`src/rtl/write_combine_buffer_if.sv`:
```
// Store-side bus bundle for the write-combine buffer: CPU store port, flush
// handshake and the masked burst write port towards L2/arbiter.
interface write_combine_buffer_if;
    logic         cpu_write;
    logic [15:0]  cpu_address;
    logic [15:0]  cpu_wdata;
    logic [1:0]   cpu_byte_enable;
    logic         cpu_resp;
    logic         flush;
    logic         flush_done;
    logic         mem_write;
    logic [15:0]  mem_address;
    logic [255:0] mem_wdata;
    logic [31:0]  mem_byte_mask;
    logic         mem_resp;

    // The buffer itself.
    modport slave (
        input  cpu_write, cpu_address, cpu_wdata, cpu_byte_enable, flush, mem_resp,
        output cpu_resp, flush_done, mem_write, mem_address, mem_wdata, mem_byte_mask
    );

    // The CPU/memory environment around it.
    modport master (
        output cpu_write, cpu_address, cpu_wdata, cpu_byte_enable, flush, mem_resp,
        input  cpu_resp, flush_done, mem_write, mem_address, mem_wdata, mem_byte_mask
    );
endinterface

```
`src/rtl/write_combine_buffer.sv`:
```
// Single-line write-combine buffer: merges 16-bit CPU stores into a 256-bit
// line image with per-byte valid bits and drains it as one masked burst.
module write_combine_buffer (
    input logic                   clk,
    input logic                   rst,
    write_combine_buffer_if.slave bus
);
    typedef enum logic [1:0] {EMPTY, FILLING, DRAIN} state_t;

    state_t       state_q, state_d;
    logic [10:0]  tag_q;
    logic [255:0] line_q, line_merged;
    logic [31:0]  mask_q, mask_merged;

    logic [3:0]   word_idx;
    logic         tag_hit;
    logic         do_merge, latch_tag, clear_line;
    logic         cpu_resp, mem_write;
    logic         unused_addr_bit;

    assign word_idx        = bus.cpu_address[4:1];
    assign tag_hit         = (bus.cpu_address[15:5] == tag_q);
    assign unused_addr_bit = bus.cpu_address[0];

    // Image of the line/mask as they would look after merging the current store.
    always_comb begin
        line_merged = line_q;
        mask_merged = mask_q;
        if (bus.cpu_byte_enable[0]) begin
            line_merged[{word_idx, 4'd0} +: 8] = bus.cpu_wdata[7:0];
            mask_merged[{word_idx, 1'b0}]      = 1'b1;
        end
        if (bus.cpu_byte_enable[1]) begin
            line_merged[{word_idx, 4'd8} +: 8] = bus.cpu_wdata[15:8];
            mask_merged[{word_idx, 1'b1}]      = 1'b1;
        end
    end

    // NOTE: every output of this block gets a default first so no path leaves
    // a variable unassigned, which would otherwise infer a latch.
    always_comb begin
        state_d    = state_q;
        cpu_resp   = 1'b0;
        mem_write  = 1'b0;
        do_merge   = 1'b0;
        latch_tag  = 1'b0;
        clear_line = 1'b0;
        case (state_q)
            EMPTY: begin
                if (bus.cpu_write) begin
                    cpu_resp  = 1'b1;
                    latch_tag = 1'b1;
                    do_merge  = 1'b1;
                    if (bus.cpu_byte_enable != 2'b00) state_d = FILLING;
                end
            end
            FILLING: begin
                // Flush wins over a store in the same cycle; the store stalls.
                if (bus.flush) begin
                    state_d = DRAIN;
                end else if (bus.cpu_write) begin
                    if (tag_hit) begin
                        cpu_resp = 1'b1;
                        do_merge = 1'b1;
                        if (&mask_merged) state_d = DRAIN;
                    end else begin
                        state_d = DRAIN;
                    end
                end
            end
            DRAIN: begin
                mem_write = 1'b1;
                if (bus.mem_resp) begin
                    clear_line = 1'b1;
                    state_d    = EMPTY;
                end
            end
            default: state_d = EMPTY;
        endcase
    end

    // NOTE: sequential state uses non-blocking assignments so all registers
    // update together from values sampled before the edge.
    always_ff @(posedge clk) begin
        if (rst) begin
            state_q <= EMPTY;
            tag_q   <= '0;
            // NOTE: the line image is reset as well because it is visible on
            // mem_wdata in every state, not only while a burst is requested.
            line_q  <= '0;
            mask_q  <= '0;
        end else begin
            state_q <= state_d;
            if (latch_tag) tag_q <= bus.cpu_address[15:5];
            if (clear_line) begin
                line_q <= '0;
                mask_q <= '0;
            end else if (do_merge) begin
                line_q <= line_merged;
                mask_q <= mask_merged;
            end
        end
    end

    assign bus.cpu_resp      = cpu_resp;
    assign bus.mem_write     = mem_write;
    assign bus.flush_done    = bus.flush && (state_q == EMPTY);
    assign bus.mem_address   = {tag_q, 5'b0};
    assign bus.mem_wdata     = line_q;
    assign bus.mem_byte_mask = mask_q;
endmodule

```
`src/flat_wrapper.sv`:
```
// flat-port wrapper written by rule: the top's interface ports become plain ports
module write_combine_buffer_flat 
  (clk, rst, bus_cpu_write, bus_cpu_address, bus_cpu_wdata, bus_cpu_byte_enable, bus_flush, bus_mem_resp, bus_cpu_resp, bus_flush_done, bus_mem_write, bus_mem_address, bus_mem_wdata, bus_mem_byte_mask);
  write_combine_buffer_if bus_i ();
  input logic clk;
  input logic rst;
  input wire logic [$bits(bus_i.cpu_write)-1:0] bus_cpu_write;
  input wire logic [$bits(bus_i.cpu_address)-1:0] bus_cpu_address;
  input wire logic [$bits(bus_i.cpu_wdata)-1:0] bus_cpu_wdata;
  input wire logic [$bits(bus_i.cpu_byte_enable)-1:0] bus_cpu_byte_enable;
  input wire logic [$bits(bus_i.flush)-1:0] bus_flush;
  input wire logic [$bits(bus_i.mem_resp)-1:0] bus_mem_resp;
  output wire logic [$bits(bus_i.cpu_resp)-1:0] bus_cpu_resp;
  output wire logic [$bits(bus_i.flush_done)-1:0] bus_flush_done;
  output wire logic [$bits(bus_i.mem_write)-1:0] bus_mem_write;
  output wire logic [$bits(bus_i.mem_address)-1:0] bus_mem_address;
  output wire logic [$bits(bus_i.mem_wdata)-1:0] bus_mem_wdata;
  output wire logic [$bits(bus_i.mem_byte_mask)-1:0] bus_mem_byte_mask;
  assign bus_i.cpu_write = bus_cpu_write;
  assign bus_i.cpu_address = bus_cpu_address;
  assign bus_i.cpu_wdata = bus_cpu_wdata;
  assign bus_i.cpu_byte_enable = bus_cpu_byte_enable;
  assign bus_i.flush = bus_flush;
  assign bus_i.mem_resp = bus_mem_resp;
  assign bus_cpu_resp = bus_i.cpu_resp;
  assign bus_flush_done = bus_i.flush_done;
  assign bus_mem_write = bus_i.mem_write;
  assign bus_mem_address = bus_i.mem_address;
  assign bus_mem_wdata = bus_i.mem_wdata;
  assign bus_mem_byte_mask = bus_i.mem_byte_mask;
  write_combine_buffer u_core (.clk(clk), .rst(rst), .bus(bus_i));
endmodule
```
`config.mk`:
```
export PLATFORM = ihp-sg13g2
export DESIGN_NAME = write_combine_buffer_flat
export DESIGN_NICKNAME = d
export VERILOG_FILES = /design/src/rtl/write_combine_buffer_if.sv /design/src/rtl/write_combine_buffer.sv /design/src/flat_wrapper.sv
export SDC_FILE = /design/constraint.sdc
export NUM_CORES = 1
export LEC_CHECK = 0
export BUFFER_PORTS_ARGS = -buffer_cell sg13g2_buf_2
export CAP_MARGIN = 0
export CELL_PAD_IN_SITES_DETAIL_PLACEMENT = 0
export CELL_PAD_IN_SITES_GLOBAL_PLACEMENT = 1
export CORE_ASPECT_RATIO = 0.75
export CORE_MARGIN = 20
export CORE_UTILIZATION = 40
export CTS_CLUSTER_DIAMETER = 50
export DETAILED_ROUTE_END_ITERATION = 12
export PLACE_DENSITY = 0.76
export RECOVER_POWER = 25
export SLEW_MARGIN = 20
export SYNTH_ARGS = -nofsm -noshare
export SYNTH_HDL_FRONTEND = slang
export SYNTH_SLANG_ARGS = --single-unit
```
`constraint.sdc`:
```
create_clock -name clk -period 1.54 [get_ports clk]
set_clock_uncertainty 0.15 [all_clocks]
set_input_delay 0.077 -clock clk [delete_from_list [all_inputs] [get_ports clk]]
set_output_delay 0.077 -clock clk [all_outputs]
set_load 0.005 [all_outputs]
```
# Yosys cells after proc, flatten, opt, wreduce, memory -nomap -nowiden
# Index checks and enable logic that the tools add are counted.
# word_totals
regBits	301
output_inout_bits	307
# classes
add_sub_neg	2
order_cmp	4
n_eq_ne	8
shifts	4
n_mux	27
bitwise	2
n_reduce_logical	8
# ops
cell	count
256-bit bitwise mux	2
256-bit 2-to-1 mux	2
8-bit by 10-bit variable shift with 256-bit output (first input constant)	2
8-bit by 10-bit indexed part select with 256-bit output	2
32-bit 2-to-1 mux	2
32-bit by 31-bit OR with 32-bit output	1
32-bit OR	1
32-bit AND reduction	1
8-bit negation with 10-bit output	2
2-bit 2-to-1 mux	7
5-bit by 6-bit < comparator with 1-bit output (second input constant)	2
11-bit equality test	1
5-bit by 1-bit >= comparator with 1-bit output (second input constant)	2
1-bit 2-to-1 mux	10
1-bit demux with 4-bit select	2
2-bit case mux with 3 select lines	1
5-bit AND reduction	1
2-bit != test (second input constant)	2
4-bit != test (second input constant)	1
1-bit logical AND	3
3-bit != test (second input constant)	1
2-bit by 1-bit equality test with 1-bit output (second input constant)	1
2-bit equality test (second input constant)	1
2-bit zero test	1
4 further kinds	4

# Longest topological paths before layout
# Gate-level depths: netlist of the first run.
# depth
ltp_word	14
depth_mapped	10
ltp_nobuf	6

# Worst setup path before layout of the first run
# OpenSTA, ideal clock, no wires.
# synth_path
kind	flip-flop to flip-flop
from	register u_core.tag_q[0]
to	register u_core.line_q[246] (netlist: u_core.bus.mem_wdata[246])
setup_ns	0.127
arrival_ns	1.199
slack_ns	0.064
path_stages_with_launch	10
path_cell_list	dfrbpq_1 -> xnor2_1 -> nand4_1 -> buf_4 -> or4_1 -> buf_4 -> a21oi_2 -> buf_4 -> nand3_1 -> o21ai_1
# synth_between
elab_chain_len	5
# synth_lines
element	line_no	source
from (decl)	write_combine_buffer.sv:11	logic [10:0] tag_q;
from (signal assigned)	write_combine_buffer.sv:94	if (latch_tag) tag_q <= bus.cpu_address[15:5];
11-bit equality test	write_combine_buffer.sv:22	assign tag_hit = (bus.cpu_address[15:5] == tag_q);
1-bit 2-to-1 mux	write_combine_buffer.sv:62	if (tag_hit) begin
1-bit 2-to-1 mux	write_combine_buffer.sv:61	end else if (bus.cpu_write) begin
1-bit 2-to-1 mux	write_combine_buffer.sv:59	if (bus.flush) begin
1-bit case mux with 2 select lines	write_combine_buffer.sv:48	case (state_q)
to (signal assigned)	write_combine_buffer.sv:99	line_q <= line_merged;
to (decl)	write_combine_buffer.sv:12	logic [255:0] line_q, line_merged;
# No other way between the ends.
# A chain may end at the register's enable or synchronous reset.

# Worst setup path after layout of the first run
# layout_path
from	register u_core.tag_q[8]
to	register u_core.line_q[213] (netlist: u_core.bus.mem_wdata[213])
# The elaborated chain is that of the path after synthesis.

==> results.md, run 1 <==
| Stage | Item | This run |
|:---|:---|:---|
| floorplan | Num ports | 346 |
| floorplan | Die outline width | 334 µm |
| sta | Worst setup margin | -0.239 ns |
| logic synthesis | Post-Syn Area per Cell | 18.4 µm² |
| sta | Post-layout min period | 1.78 ns |
| cts | Maximum clock insertion buffer count | 3 |
| final layout | Multi-input gate area in the final layout | 10300 µm² |
| floorplan | Number of tap instances | 0 |
| sta | Max-fanout violation count | 0 |
| logic synthesis | Fraction of the mapped netlist area in compound gates | 9.82% |
| run status | Violations in the final reports | negative setup slack |
| final layout | Nets | 2346 |
| final layout | Area overhead of the layout relative to synthesis | 44.0% |
| floorplan | Chip height | 261 µm |
| detailed routing | Routed Metal4 length | 1330 µm |
| worst setup path | Worst endpoint required time | 1.53 ns |
| detailed routing | DR WL/cell | 31.0 µm |
| sta | Final setup vio count | 282 |
| worst setup path | Master of the slowest instance on the critical path | sg13g2_or4_1 |
| grt | Maximum number of pins on one net before global-route repair | 9 |
| sta | Measured slew at the worst slew-check pin | 0.395 ns |
| detailed routing | Detailed-routing iteration count for the pre-antenna-repair pass | 5 |
| sta | Number of slew-limit violations in the final report | 0 |
| final layout | Ratio of cells with drive above 1 in the final layout | 30.2% |
| floorplan | Core area | 63300 µm² |
| grt | Global-route congestion overflow total | 0 |
| final layout | Antenna diode count | 0 |
| logic synthesis | XOR/XNOR share of the synthesized area | 0.616% |
| run status | Run status | finished, violations left |
| worst setup path | Gate family responsible for the most delay along the worst path | simple AND/OR/NAND/NOR gates |
| power | Static leakage | 1890 nW |
| place | Number of buffers added on ports | 339 |
| worst setup path | Cell-by-cell listing of the critical path | xnor2_1, nand4_1, buf_4, or4_1, buf_8, buf_1, a21oi_2, buf_2, nand2_1, a21oi_1 |
| logic synthesis | Distinct cell type count of the synthesized netlist | 37 |
| final layout | FF+latch area | 14800 µm² |
| cts | Inserted Clock Buffers | 53 |
| logic synthesis | Cells after synthesis | 1410 |
| logic synthesis | Combinational family with the most area after synthesis | simple AND/OR/NAND/NOR gates |
| worst setup path | Data arrival, critical path | 1.77 ns |
| logic synthesis | Top cells by area, synth | sg13g2_dfrbpq_1 (57%), sg13g2_mux2_1 (7.2%), sg13g2_a21oi_1 (6.3%), sg13g2_nand2_1 (5.1%), sg13g2_nand2b_1 (4.2%) |
| detailed routing | Number of vias per cell after detailed routing | 5.25 |
| detailed routing | 1st-iter DRT viols | 566 |
| power | Largest voltage drop on the vdd net | 0.0102 V |
| logic synthesis | Share of the synthesized area in the top cell type | 56.9% |
| worst setup path | Maximum cell stage delay along the critical path | 0.27 ns |
| power | Power, Total | 20.1 mW |
| floorplan | Area of the die | 87000 µm² |
| sta | Hold Slack | 0.0316 ns |
| run | Max cap viols | 0 |
| place | Dpl hpwl | 57100 µm |
| logic synthesis | Area leader, netlist | sg13g2_dfrbpq_1 |
| sta | Hold Violations, Final | 0 |
| cts | Insertion delay of the later-clocked pin in the worst-skew pair | 0.27 ns |
| cts | Clock-pin slew on the worst setup and hold paths | 0.02 ns |
| detailed routing | DRC violation count after routing | 0 |
| logic synthesis | Most frequent cell after synthesis | sg13g2_dfrbpq_1 |
| final layout | Fillers | 3351 |
| cts | Sinks on the clock net | 301 |
| worst setup path | Crit path buffers/inverters | 4 |
| hold path | Min-delay worst type | input port to flip-flop |
| sta | RSZ-0062 raised after global routing | true |
| worst setup path | Worst setup path category | flip-flop to flip-flop |
| sta | Remaining max-slew budget at the tightest pin | 84.2% |
| detailed routing | Total Metal3 wirelength after detailed routing | 34500 µm |
| logic synthesis | Prevailing post-synth register cell | sg13g2_dfrbpq_1 |
| logic synthesis | Most numerous cell types in the synthesized netlist | sg13g2_dfrbpq_1 (301), sg13g2_nand2_1 (181), sg13g2_a21oi_1 (179), sg13g2_nand2b_1 (121), sg13g2_and2_1 (110) |
| place | Worst-case setup slack after placement | -0.278 ns |
| worst setup path | Setup crit start kind | flip-flop |
| grt | Vias in the first global route | 13200 |
| logic synthesis | Yosys synthesis warning count | 1 |
| logic synthesis | Number of synthesized register bits | 301 |
| logic synthesis | Fraction of synthesized area in multiplexers | 7.21% |
| sta | Highest achievable clock rate | 562 MHz |
| detailed routing | DR vias | 12200 |
| grt | Antenna violations before repair | 0 |
| logic synthesis | Post-synth design cell area | 25900 µm² |
| cts | Clock root buffer | sg13g2_buf_16 |
| grt | Global routing usage summed across all routing layers | 10.5% |
| floorplan | Number of rows in the core area | 57 |
| place | Final estimated routing congestion in global placement | 0.566 |
| logic synthesis | Basic-gate share of the synthesized area counting and, or, nand and nor cells | 18.8% |
| worst setup path | CP Max Fanout | 8 |
| power | Power per standard cell area | 539 nW/µm² |
| detailed routing | Routed Wire Length | 72100 µm |
| worst setup path | Category of the worst setup path capture point | flip-flop |
| detailed routing | DRT antenna net count | 0 |
| cts | Maximum level of the CTS H-tree | 3 |
| floorplan | Starting density of the core | 41.0% |
| grt | Wire length of the first global-routing pass | 105000 µm |
| detailed routing | Metal2 layer wirelength in the final routing | 36300 µm |
| cts | TritonCTS clock tree | built |
| logic synthesis | Proportion of synthesized chip area in sequential cells | 56.9% |
| sta | Period Utilization, post-route | 116% |
==> cells by family after synthesis <==
logic type	after synthesis
AND/OR/NAND/NOR	552
flip-flops	301
AO/OA/AOI/OAI	264
buffers and inverters	177
multiplexers	103
XOR/XNOR	11
other	2
==> metrics by stage <==
stage               utilization (%)  cell area (µm²)  TNS, ns  std cells
CTS                            57.9            36600   -35.36       2319
finish                         59.0            37300   -41.02       2330
detailed placement             51.0            32300   -35.02       2178
global route                   59.0            37300   -58.70       2330
floorplan                         -            28100        0       1714
global placement               51.0            32300   -30.52       2177
==> worst reg2reg max path, stage by stage (launching register included) <==
cell and delay, ns:
sg13g2_dfrbpq_2 0.19, sg13g2_xnor2_1 0.09, sg13g2_nand4_1 0.19, sg13g2_buf_4 0.15, sg13g2_or4_1 0.27, sg13g2_buf_8 0.11
sg13g2_buf_1 0.07, sg13g2_a21oi_2 0.15, sg13g2_buf_2 0.14, sg13g2_nand2_1 0.06, sg13g2_a21oi_1 0.08
==> cell usage in the layout, fill, tap and decap left out, types with 6 or more instances in the layout <==
cell type / instances
sg13g2_nand3b_1: 8
sg13g2_nor2b_1: 11
sg13g2_nand3_1: 36
sg13g2_buf_1: 242
sg13g2_nor4_1: 9
sg13g2_nor2_1: 15
sg13g2_xnor2_1: 11
sg13g2_mux2_1: 103
sg13g2_or4_1: 6
sg13g2_dlygate4sd3_1: 33
sg13g2_tiehi: 301
sg13g2_and2_1: 110
sg13g2_buf_16: 62
sg13g2_a21oi_1: 87
sg13g2_nand2_1: 80
sg13g2_nand4_1: 10
sg13g2_dfrbpq_1: 297
sg13g2_a221oi_1: 6
sg13g2_nand2_2: 101
sg13g2_inv_1: 47
sg13g2_a21oi_2: 110
sg13g2_nor3_1: 11
sg13g2_buf_8: 58
sg13g2_inv_2: 7
sg13g2_buf_2: 317
sg13g2_buf_4: 25
sg13g2_nand2b_1: 120
sg13g2_or2_1: 11
sg13g2_o21ai_1: 54
==> per-layer routing <==
layer,global-route usage (%),vias up,part of all wire [%]
Metal1,-,6438,-
Metal2,24.0,5629,50
Metal3,18.5,176,48
Metal4,0.0875,0,1.8
Metal5,0,-,0
==> state kept, by name, summed over array words and instances (netlist names) <==
register                  flops
u_core.tag_q                 11
u_core.bus.mem_wdata        256
u_core.state_q                2
u_core.bus.mem_byte_mask     32
==> worst paths after layout <==
check	from	cells past startpoint	end	slack (ns)
hold / removal	bus_cpu_wdata[11]	3	u_core.bus.mem_wdata[171]	0.03
hold reg to reg	u_core.bus.mem_wdata[188]	2	u_core.bus.mem_wdata[188]	0.14
setup reg to reg	u_core.tag_q[8]	10	u_core.bus.mem_wdata[213]	-0.24
setup / recovery	u_core.tag_q[8]	10	u_core.bus.mem_wdata[213]	-0.24
==> layout make-up <==
type                       instances  share of cell area [%]
tie                              306                    5.95
clock buffer                      64                    7.42
sequential                       301                    39.5
clock inverter                    14                   0.267
timing repair buffer             673                    18.6
multi-input combinational        930                    27.7
inverter                          42                   0.612
==> power breakdown <==
| part | switching (mW) | total (mW) | internal, mW |
|---|---|---|---|
| clock | 2.65 | 8.45 | 5.80 |
| sequential | 0.0315 | 10.7 | 10.7 |
| combinational | 0.596 | 0.950 | 0.354 |
==> what timing repair did <==
item | in CTS | in global routing
setup buffers | 32 | 20
setup endpoints to repair | 273 | 291
resized for setup | 142 | 133
hold endpoints to repair | 61 | 0
pin swaps | 113 | 86
gates cloned | 0 | 0
hold buffers | 33 | 0
Note: power is estimated with default switching activity, not from simulation.
==> inputs of run 2 (changes only) <==
- SETUP_SLACK_MARGIN: unset -> 0.15
==> run 2 against run 1 <==
  * The flow still finishes with violations (negative setup slack)
  * Global-route usage about the same
  * Total power down 0.37%
  * Via count up 0.65%
  * First-iteration DRC count up 12%
  * Core utilization up 0.072 points
  * Worst hold slack better by 0.014 ns
  * Routed wire length up 0.80%
  * Final cell count up 0.90%
  * Sequential share of layout area about the same
  * Critical path type unchanged
  * Critical endpoint is now u_core.bus.mem_byte_mask[25]
  * Largest cell class unchanged
==> results.md, run 2 (synthesis gave the netlist of run 1 again) <==
| Stage | Item | This run | vs previous |
|:---|:---|:---|:---|
| sta | Hold Violations, Final | 0 | unchanged |
| final layout | Nets | 2362 | was 2346 |
| sta | Remaining max-slew budget at the tightest pin | 87.1% | was 84.2% |
| detailed routing | Routed Metal4 length | 1010 µm | was 1330 µm |
| floorplan | Chip height | 261 µm | unchanged |
| final layout | Ratio of cells with drive above 1 in the final layout | 27.8% | was 30.2% |
| final layout | Final instance area | 37400 µm² | was 37300 µm² |
| sta | Hold Slack | 0.0460 ns | was 0.0316 ns |
| worst setup path | Master of the slowest instance on the critical path | sg13g2_dfrbpq_1 | was sg13g2_or4_1 |
| detailed routing | Total Metal3 wirelength after detailed routing | 34800 µm | was 34500 µm |
| sta | Accumulated negative setup slack | -19.66 ns | was -41.02 ns |
| worst setup path | Setup crit start kind | flip-flop | unchanged |
| place | Area after DPL | 32500 µm² | was 32300 µm² |
| final layout | Area overhead of the layout relative to synthesis | 44.2% | was 44.0% |
| final layout | Antenna diode count | 0 | unchanged |
| grt | Wire length of the first global-routing pass | 104000 µm | was 105000 µm |
| power | Power per standard cell area | 536 nW/µm² | was 539 nW/µm² |
| detailed routing | DR vias | 12300 | was 12200 |
| worst setup path | CP Max Fanout | 7 | was 8 |
| grt | Global-route congestion overflow total | 0 | unchanged |
| worst setup path | Cell-by-cell listing of the critical path | xnor2_1, nand4_1, buf_4, buf_8, nor4_2, o21ai_1, buf_1, buf_1, buf_1, buf_1, buf_2, a21oi_2 | was xnor2_1, nand4_1, buf_4, or4_1, buf_8, buf_1, a21oi_2, buf_2, nand2_1, a21oi_1 |
| run | Max cap viols | 0 | unchanged |
| worst setup path | Worst endpoint required time | 1.54 ns | was 1.53 ns |
| detailed routing | Metal2 layer wirelength in the final routing | 36900 µm | was 36300 µm |
| sta | Measured slew at the worst slew-check pin | 0.325 ns | was 0.395 ns |
| floorplan | Core area | 63300 µm² | unchanged |
| detailed routing | Number of vias per cell after detailed routing | 5.24 | was 5.25 |
| hold path | Min-delay worst type | input port to flip-flop | unchanged |
| sta | Period Utilization, post-route | 110% | was 116% |
| detailed routing | Routed Wire Length | 72700 µm | was 72100 µm |
| sta | RSZ-0062 raised after global routing | true | unchanged |
| place | Dpl hpwl | 57200 µm | was 57100 µm |
| worst setup path | Gate family responsible for the most delay along the worst path | buffers and inverters | was simple AND/OR/NAND/NOR gates |
| worst setup path | Category of the worst setup path capture point | flip-flop | unchanged |
| detailed routing | DR WL/cell | 30.9 µm | was 31.0 µm |
| floorplan | Die outline width | 334 µm | unchanged |
| sta | Number of slew-limit violations in the final report | 0 | unchanged |
| worst setup path | R2R setup slack | -0.16 ns | was -0.24 ns |
| worst setup path | Cell depth of the worst flop-to-flop path | 12 | was 10 |
| run status | Violations in the final reports | negative setup slack | unchanged |
| cts | Maximum level of the CTS H-tree | 3 | unchanged |
| run status | Run status | finished, violations left | unchanged |
| grt | Maximum number of pins on one net before global-route repair | 9 | unchanged |
| final layout | Max FFs per register | 256 | unchanged |
| detailed routing | Detailed-routing iteration count for the pre-antenna-repair pass | 4 | was 5 |
| sta | Worst setup margin | -0.158 ns | was -0.239 ns |
| power | Static leakage | 1880 nW | was 1890 nW |
| floorplan | Num ports | 346 | unchanged |
| grt | Global routing usage summed across all routing layers | 10.5% | about the same |
| cts | Inserted Clock Buffers | 54 | was 53 |
| worst setup path | Cell count along the critical path | 12 | was 10 |
| worst setup path | Most frequent CP cell | sg13g2_buf_1 |  |
| sta | Final setup vio count | 271 | was 282 |
| hold path | Number of cells on the worst hold path | 5 | was 3 |
| floorplan | Number of rows in the core area | 57 | unchanged |
| final layout | Final core utilization | 59.1% | was 59.0% |
| worst setup path | Crit path buffers/inverters | 7 | was 4 |
| power | Largest voltage drop on the vdd net | 0.0218 V | was 0.0102 V |
| cts | Insertion delay of the later-clocked pin in the worst-skew pair | 0.28 ns | was 0.27 ns |
| detailed routing | DRC violation count after routing | 0 | unchanged |
| floorplan | Starting density of the core | 41.0% | unchanged |
| detailed routing | Max layer used | Metal5 | was Metal4 |
| cts | TritonCTS clock tree | built | unchanged |
| final layout | Commonest cells after routing, fill and taps aside | sg13g2_buf_2 (320), sg13g2_tiehi (301), sg13g2_dfrbpq_1 (291) | was sg13g2_buf_2 (317), sg13g2_tiehi (301), sg13g2_dfrbpq_1 (297) |
| place | Final estimated routing congestion in global placement | 0.573 | was 0.566 |
| sta | Max-fanout violation count | 0 | unchanged |
| cts | Clock root buffer | sg13g2_buf_16 | unchanged |
| worst setup path | Worst setup path category | flip-flop to flip-flop | unchanged |
| sta | Post-layout min period | 1.70 ns | was 1.78 ns |
| grt | Antenna violations before repair | 0 | unchanged |
| cts | Sinks on the clock net | 301 | unchanged |
| cts | Clock-pin slew on the worst setup and hold paths | 0.02 ns | about the same |
| worst setup path | Data arrival, critical path | 1.70 ns | was 1.77 ns |
| detailed routing | DRT antenna net count | 0 | unchanged |
| floorplan | Area of the die | 87000 µm² | unchanged |
| final layout | Most common cell after layout, fill and taps aside | sg13g2_buf_2 | unchanged |
| worst setup path | Maximum cell stage delay along the critical path | 0.19 ns | was 0.27 ns |
| floorplan | Number of tap instances | 0 | unchanged |
| place | Number of buffers added on ports | 339 | unchanged |
| detailed routing | 1st-iter DRT viols | 633 | was 566 |
| sta | Highest achievable clock rate | 589 MHz | was 562 MHz |
| cts | Maximum clock insertion buffer count | 3 | unchanged |
| grt | Vias in the first global route | 13000 | was 13200 |
-- run 2: cell count changes in the layout (fill, tap and decap cells not counted), moves of 3 or more --
cell | before | now
sg13g2_dfrbpq_1 | 297 | 291
sg13g2_nand2_1 | 80 | 119
sg13g2_buf_8 | 58 | 61
sg13g2_a21oi_2 | 110 | 88
sg13g2_inv_1 | 47 | 53
sg13g2_buf_4 | 25 | 18
sg13g2_dfrbpq_2 | 4 | 10
sg13g2_buf_1 | 242 | 253
sg13g2_buf_2 | 317 | 320
sg13g2_buf_16 | 62 | 66
sg13g2_nand2_2 | 101 | 62
sg13g2_a21oi_1 | 87 | 109
sg13g2_inv_4 | 2 | 5
-- run 2: what timing repair did --
action / 4_1_cts / 5_1_grt
pin swaps: 33 / 94
cloned: 0 / 0
hold buffers: 31 / 0
endpoints found under the setup margin: 291 / 294
gates resized for setup: 33 / 173
hold endpoints to repair: 47 / 0
setup buffers: 26 / 20
-- run 2: metrics by stage --
| stage | instances | setup WS (ns) | total power, mW |
|---|---|---|---|
| 2_1_floorplan | 1714 | 0.0676 | 11.3 |
| 3_3_place_gp | 2190 | -0.208 | 11.6 |
| 3_5_place_dp | 2190 | -0.218 | 11.6 |
| 4_1_cts | 2331 | -0.115 | 20.0 |
| 5_1_grt | 2351 | -0.238 | 20.5 |
| 6_report | 2351 | -0.158 | 20.0 |
-- run 2: worst paths after layout --
check                                 endpoint                       from
setup / recovery  u_core.bus.mem_byte_mask[25]            u_core.tag_q[3]
hold / removal                 u_core.tag_q[4]              bus_cpu_write
setup reg to reg  u_core.bus.mem_byte_mask[25]            u_core.tag_q[3]
hold reg to reg      u_core.bus.mem_wdata[219]  u_core.bus.mem_wdata[219]
-- run 2: final cells by class --
class                           count  area [µm²]
Inverter                           42         229
Multi-Input combinational cell    930       10100
Clock buffer                       61        2700
Clock inverter                     23         165
Sequential cell                   301       14800
Timing Repair Buffer              688        7240
Tie cell                          306        2220
Fill cell                        3358       25900
-- run 2: worst min-delay path, delay by kind of cell --
kind                   cells  cell delay, ns
buffers and inverters      2            0.16
AO/OA/AOI/OAI              1            0.05
AND/OR/NAND/NOR            2            0.15
-- run 2: per-layer routing --
| layer | vias to the layer above | track usage (%) |
|---|---|---|
| Metal5 | - | 0 |
| Metal3 | 156 | 18.4 |
| Metal2 | 5685 | 24.1 |
| Metal4 | 2 | 0.0486 |
| Metal1 | 6480 | - |
-- run 2: report_power, final --
group	switching, mW	internal, mW	total, mW
clock	2.70	5.69	8.39
combinational	0.584	0.345	0.930
sequential	0.0305	10.7	10.7
total	3.31	16.7	20.0
==> inputs of run 3 (changes only) <==
- SETUP_SLACK_MARGIN: 0.15 -> 0.02
==> run 3 against run 2 <==
  * Sequential power hardly changed
  * Core utilization decreased by 0.81 points
  * The flow still finishes with violations (negative setup slack)
  * Final area shrank 1.4%
==> results.md, run 3 (synthesis gave the netlist of run 1 again) <==
| Stage | Item | This run | vs previous |
|:---|:---|:---|:---|
| detailed routing | DRT antenna net count | 0 | unchanged |
| hold path | Start point of the worst min-delay path | bus_cpu_wdata[11] | was bus_cpu_write |
| worst setup path | Worst endpoint required time | 1.53 ns | was 1.54 ns |
| detailed routing | Metal2 layer wirelength in the final routing | 36100 µm | was 36900 µm |
| sta | Post-layout min period | 1.76 ns | was 1.70 ns |
| final layout | Final instance area | 36900 µm² | was 37400 µm² |
| worst setup path | Data arrival, critical path | 1.75 ns | was 1.70 ns |
| final layout | Max FFs per register | 256 | unchanged |
| place | Number of buffers added on ports | 339 | unchanged |
| worst setup path | Worst setup path category | flip-flop to flip-flop | unchanged |
| cts | Sinks on the clock net | 301 | unchanged |
| sta | RSZ-0062 raised after global routing | true | unchanged |
| sta | Max-fanout violation count | 0 | unchanged |
| place | Worst-case setup slack after placement | -0.278 ns | was -0.218 ns |
| sta | Final setup vio count | 284 | was 271 |
| final layout | Ratio of cells with drive above 1 in the final layout | 27.2% | was 27.8% |
| floorplan | Starting density of the core | 41.0% | unchanged |
| worst setup path | CP Max Fanout | 8 | was 7 |
| worst setup path | Startpoint of the most critical setup path | u_core.tag_q[8] | was u_core.tag_q[3] |
| place | Final estimated routing congestion in global placement | 0.566 | was 0.573 |
| detailed routing | DRC violation count after routing | 0 | unchanged |
| sta | Number of slew-limit violations in the final report | 0 | unchanged |
| floorplan | Number of rows in the core area | 57 | unchanged |
| floorplan | Die outline width | 334 µm | unchanged |
| final layout | Commonest cells after routing, fill and taps aside | sg13g2_buf_2 (316), sg13g2_tiehi (301), sg13g2_dfrbpq_1 (297) | was sg13g2_buf_2 (320), sg13g2_tiehi (301), sg13g2_dfrbpq_1 (291) |
| cts | Inserted Clock Buffers | 53 | was 54 |
| power | Static leakage | 1900 nW | was 1880 nW |
| sta | Worst setup margin | -0.217 ns | was -0.158 ns |
| grt | Global-route congestion overflow total | 0 | unchanged |
| detailed routing | Routed Wire Length | 71700 µm | was 72700 µm |
| power | Power per standard cell area | 545 nW/µm² | was 536 nW/µm² |
| detailed routing | DR WL/cell | 30.7 µm | was 30.9 µm |
| place | Area after DPL | 32300 µm² | was 32500 µm² |
| sta | Hold Slack | 0.0335 ns | was 0.0460 ns |
| cts | Maximum clock insertion buffer count | 3 | unchanged |
| sta | Remaining max-slew budget at the tightest pin | 85.0% | was 87.1% |
| detailed routing | 1st-iter DRT viols | 557 | was 633 |
| detailed routing | Detailed-routing iteration count for the pre-antenna-repair pass | 4 | unchanged |
| run status | Violations in the final reports | negative setup slack | unchanged |
| sta | Hold Violations, Final | 0 | unchanged |
| run | Max cap viols | 0 | unchanged |
| sta | Period Utilization, post-route | 114% | was 110% |
| detailed routing | DR vias | 12200 | was 12300 |
| grt | Vias in the first global route | 13200 | was 13000 |
| detailed routing | Routed Metal4 length | 1210 µm | was 1010 µm |
| run status | Run status | finished, violations left | unchanged |
| final layout | Most common cell after layout, fill and taps aside | sg13g2_buf_2 | unchanged |
| floorplan | Area of the die | 87000 µm² | unchanged |
| grt | Antenna violations before repair | 0 | unchanged |
| sta | Measured slew at the worst slew-check pin | 0.376 ns | was 0.325 ns |
| detailed routing | Number of vias per cell after detailed routing | 5.24 | about the same |
| final layout | Area overhead of the layout relative to synthesis | 42.2% | was 44.2% |
| floorplan | Number of tap instances | 0 | unchanged |
| cts | TritonCTS clock tree | built | unchanged |
| sta | Highest achievable clock rate | 569 MHz | was 589 MHz |
| power | Power, Total | 20.1 mW | was 20.0 mW |
| worst setup path | Reg-to-reg critical path startpoint | u_core.tag_q[8] | was u_core.tag_q[3] |
| detailed routing | Total Metal3 wirelength after detailed routing | 34400 µm | was 34800 µm |
| final layout | Final core utilization | 58.3% | was 59.1% |
| power | Largest voltage drop on the vdd net | 0.00960 V | was 0.0218 V |
| final layout | Antenna diode count | 0 | unchanged |
| cts | Clock root buffer | sg13g2_buf_16 | unchanged |
| place | Dpl hpwl | 57100 µm | was 57200 µm |
| worst setup path | Setup crit start kind | flip-flop | unchanged |
| worst setup path | Category of the worst setup path capture point | flip-flop | unchanged |
| cts | Maximum level of the CTS H-tree | 3 | unchanged |
| grt | Wire length of the first global-routing pass | 105000 µm | was 104000 µm |
| hold path | Min-delay worst type | input port to flip-flop | unchanged |
| cts | Insertion delay of the later-clocked pin in the worst-skew pair | 0.27 ns | was 0.28 ns |
| floorplan | Num ports | 346 | unchanged |
| floorplan | Chip height | 261 µm | unchanged |
| cts | Clock-pin slew on the worst setup and hold paths | 0.02 ns | about the same |
| detailed routing | Max layer used | Metal4 | was Metal5 |
| grt | Maximum number of pins on one net before global-route repair | 9 | unchanged |
| floorplan | Core area | 63300 µm² | unchanged |
| grt | Global routing usage summed across all routing layers | 10.5% | about the same |
| final layout | Nets | 2347 | was 2362 |
[run 3: cell count changes in the layout (fill, tap and decap cells not counted), moves of 3 or more]
cell / previous run / this run
sg13g2_a21oi_2: 88 / 81
sg13g2_inv_4: 5 / 2
sg13g2_dfrbpq_1: 291 / 297
sg13g2_nand2_1: 119 / 110
sg13g2_dfrbpq_2: 10 / 4
sg13g2_nand2_2: 62 / 71
sg13g2_buf_1: 253 / 250
sg13g2_buf_4: 18 / 26
sg13g2_buf_2: 320 / 316
sg13g2_buf_16: 66 / 58
sg13g2_a21oi_1: 109 / 116
sg13g2_buf_8: 61 / 55
sg13g2_inv_1: 53 / 47
[run 3: cell type report]
cell class,count,area [µm²]
multi-input combinational,930,10000
timing repair buffer,674,6750
inverter,42,229
clock inverter,14,99.8
tie,306,2220
fill,3380,26400
sequential,301,14800
clock buffer,64,2770
[run 3: worst max-delay path: stages (launching register included)]
cell and delay, ns:
sg13g2_dfrbpq_2 0.18, sg13g2_xnor2_1 0.09, sg13g2_nand4_1 0.19, sg13g2_buf_4 0.14, sg13g2_or4_1 0.26, sg13g2_buf_8 0.11, sg13g2_buf_2 0.07, sg13g2_a21oi_2 0.15
sg13g2_buf_2 0.14, sg13g2_nand2_1 0.05, sg13g2_a21oi_1 0.08
[run 3: timing repair]
item | in CTS | in global routing
setup endpoints to repair | 275 | 291
pin swaps | 113 | 46
hold buffers | 33 | 0
setup buffers | 32 | 12
hold endpoints to repair | 61 | 0
gates cloned | 0 | 0
gates resized for setup | 142 | 52
[run 3: final timing paths]
| kind | endpoint | slack (ns) | cells after the start |
|---|---|---|---|
| setup reg to reg | u_core.bus.mem_wdata[213] | -0.22 | 10 |
| hold reg to reg | u_core.bus.mem_wdata[84] | 0.14 | 2 |
| setup / recovery | u_core.bus.mem_wdata[213] | -0.22 | 10 |
| hold / removal | u_core.bus.mem_wdata[11] | 0.03 | 3 |
[run 3: per-stage QoR]
stage | TNS [ns] | instances
final | -35.90 | 2331
after global routing | -58.07 | 2331
after detailed placement | -35.02 | 2178
after global placement | -30.52 | 2177
after CTS | -35.36 | 2319
after floorplan | 0 | 1714
[run 3: power breakdown]
| part | total, mW | internal [mW] | switching [mW] |
|---|---|---|---|
| clock network | 8.45 | 5.80 | 2.65 |
| logic | 0.930 | 0.347 | 0.582 |
| registers | 10.7 | 10.7 | 0.0315 |
| total | 20.1 | 16.8 | 3.26 |
[run 3: metal layers]
| metal | vias to the layer above | GRT usage, % |
|---|---|---|
| Metal1 | 6450 | - |
| Metal4 | 0 | 0.0875 |
| Metal2 | 5583 | 24.0 |
| Metal3 | 177 | 18.5 |
| Metal5 | - | 0 |
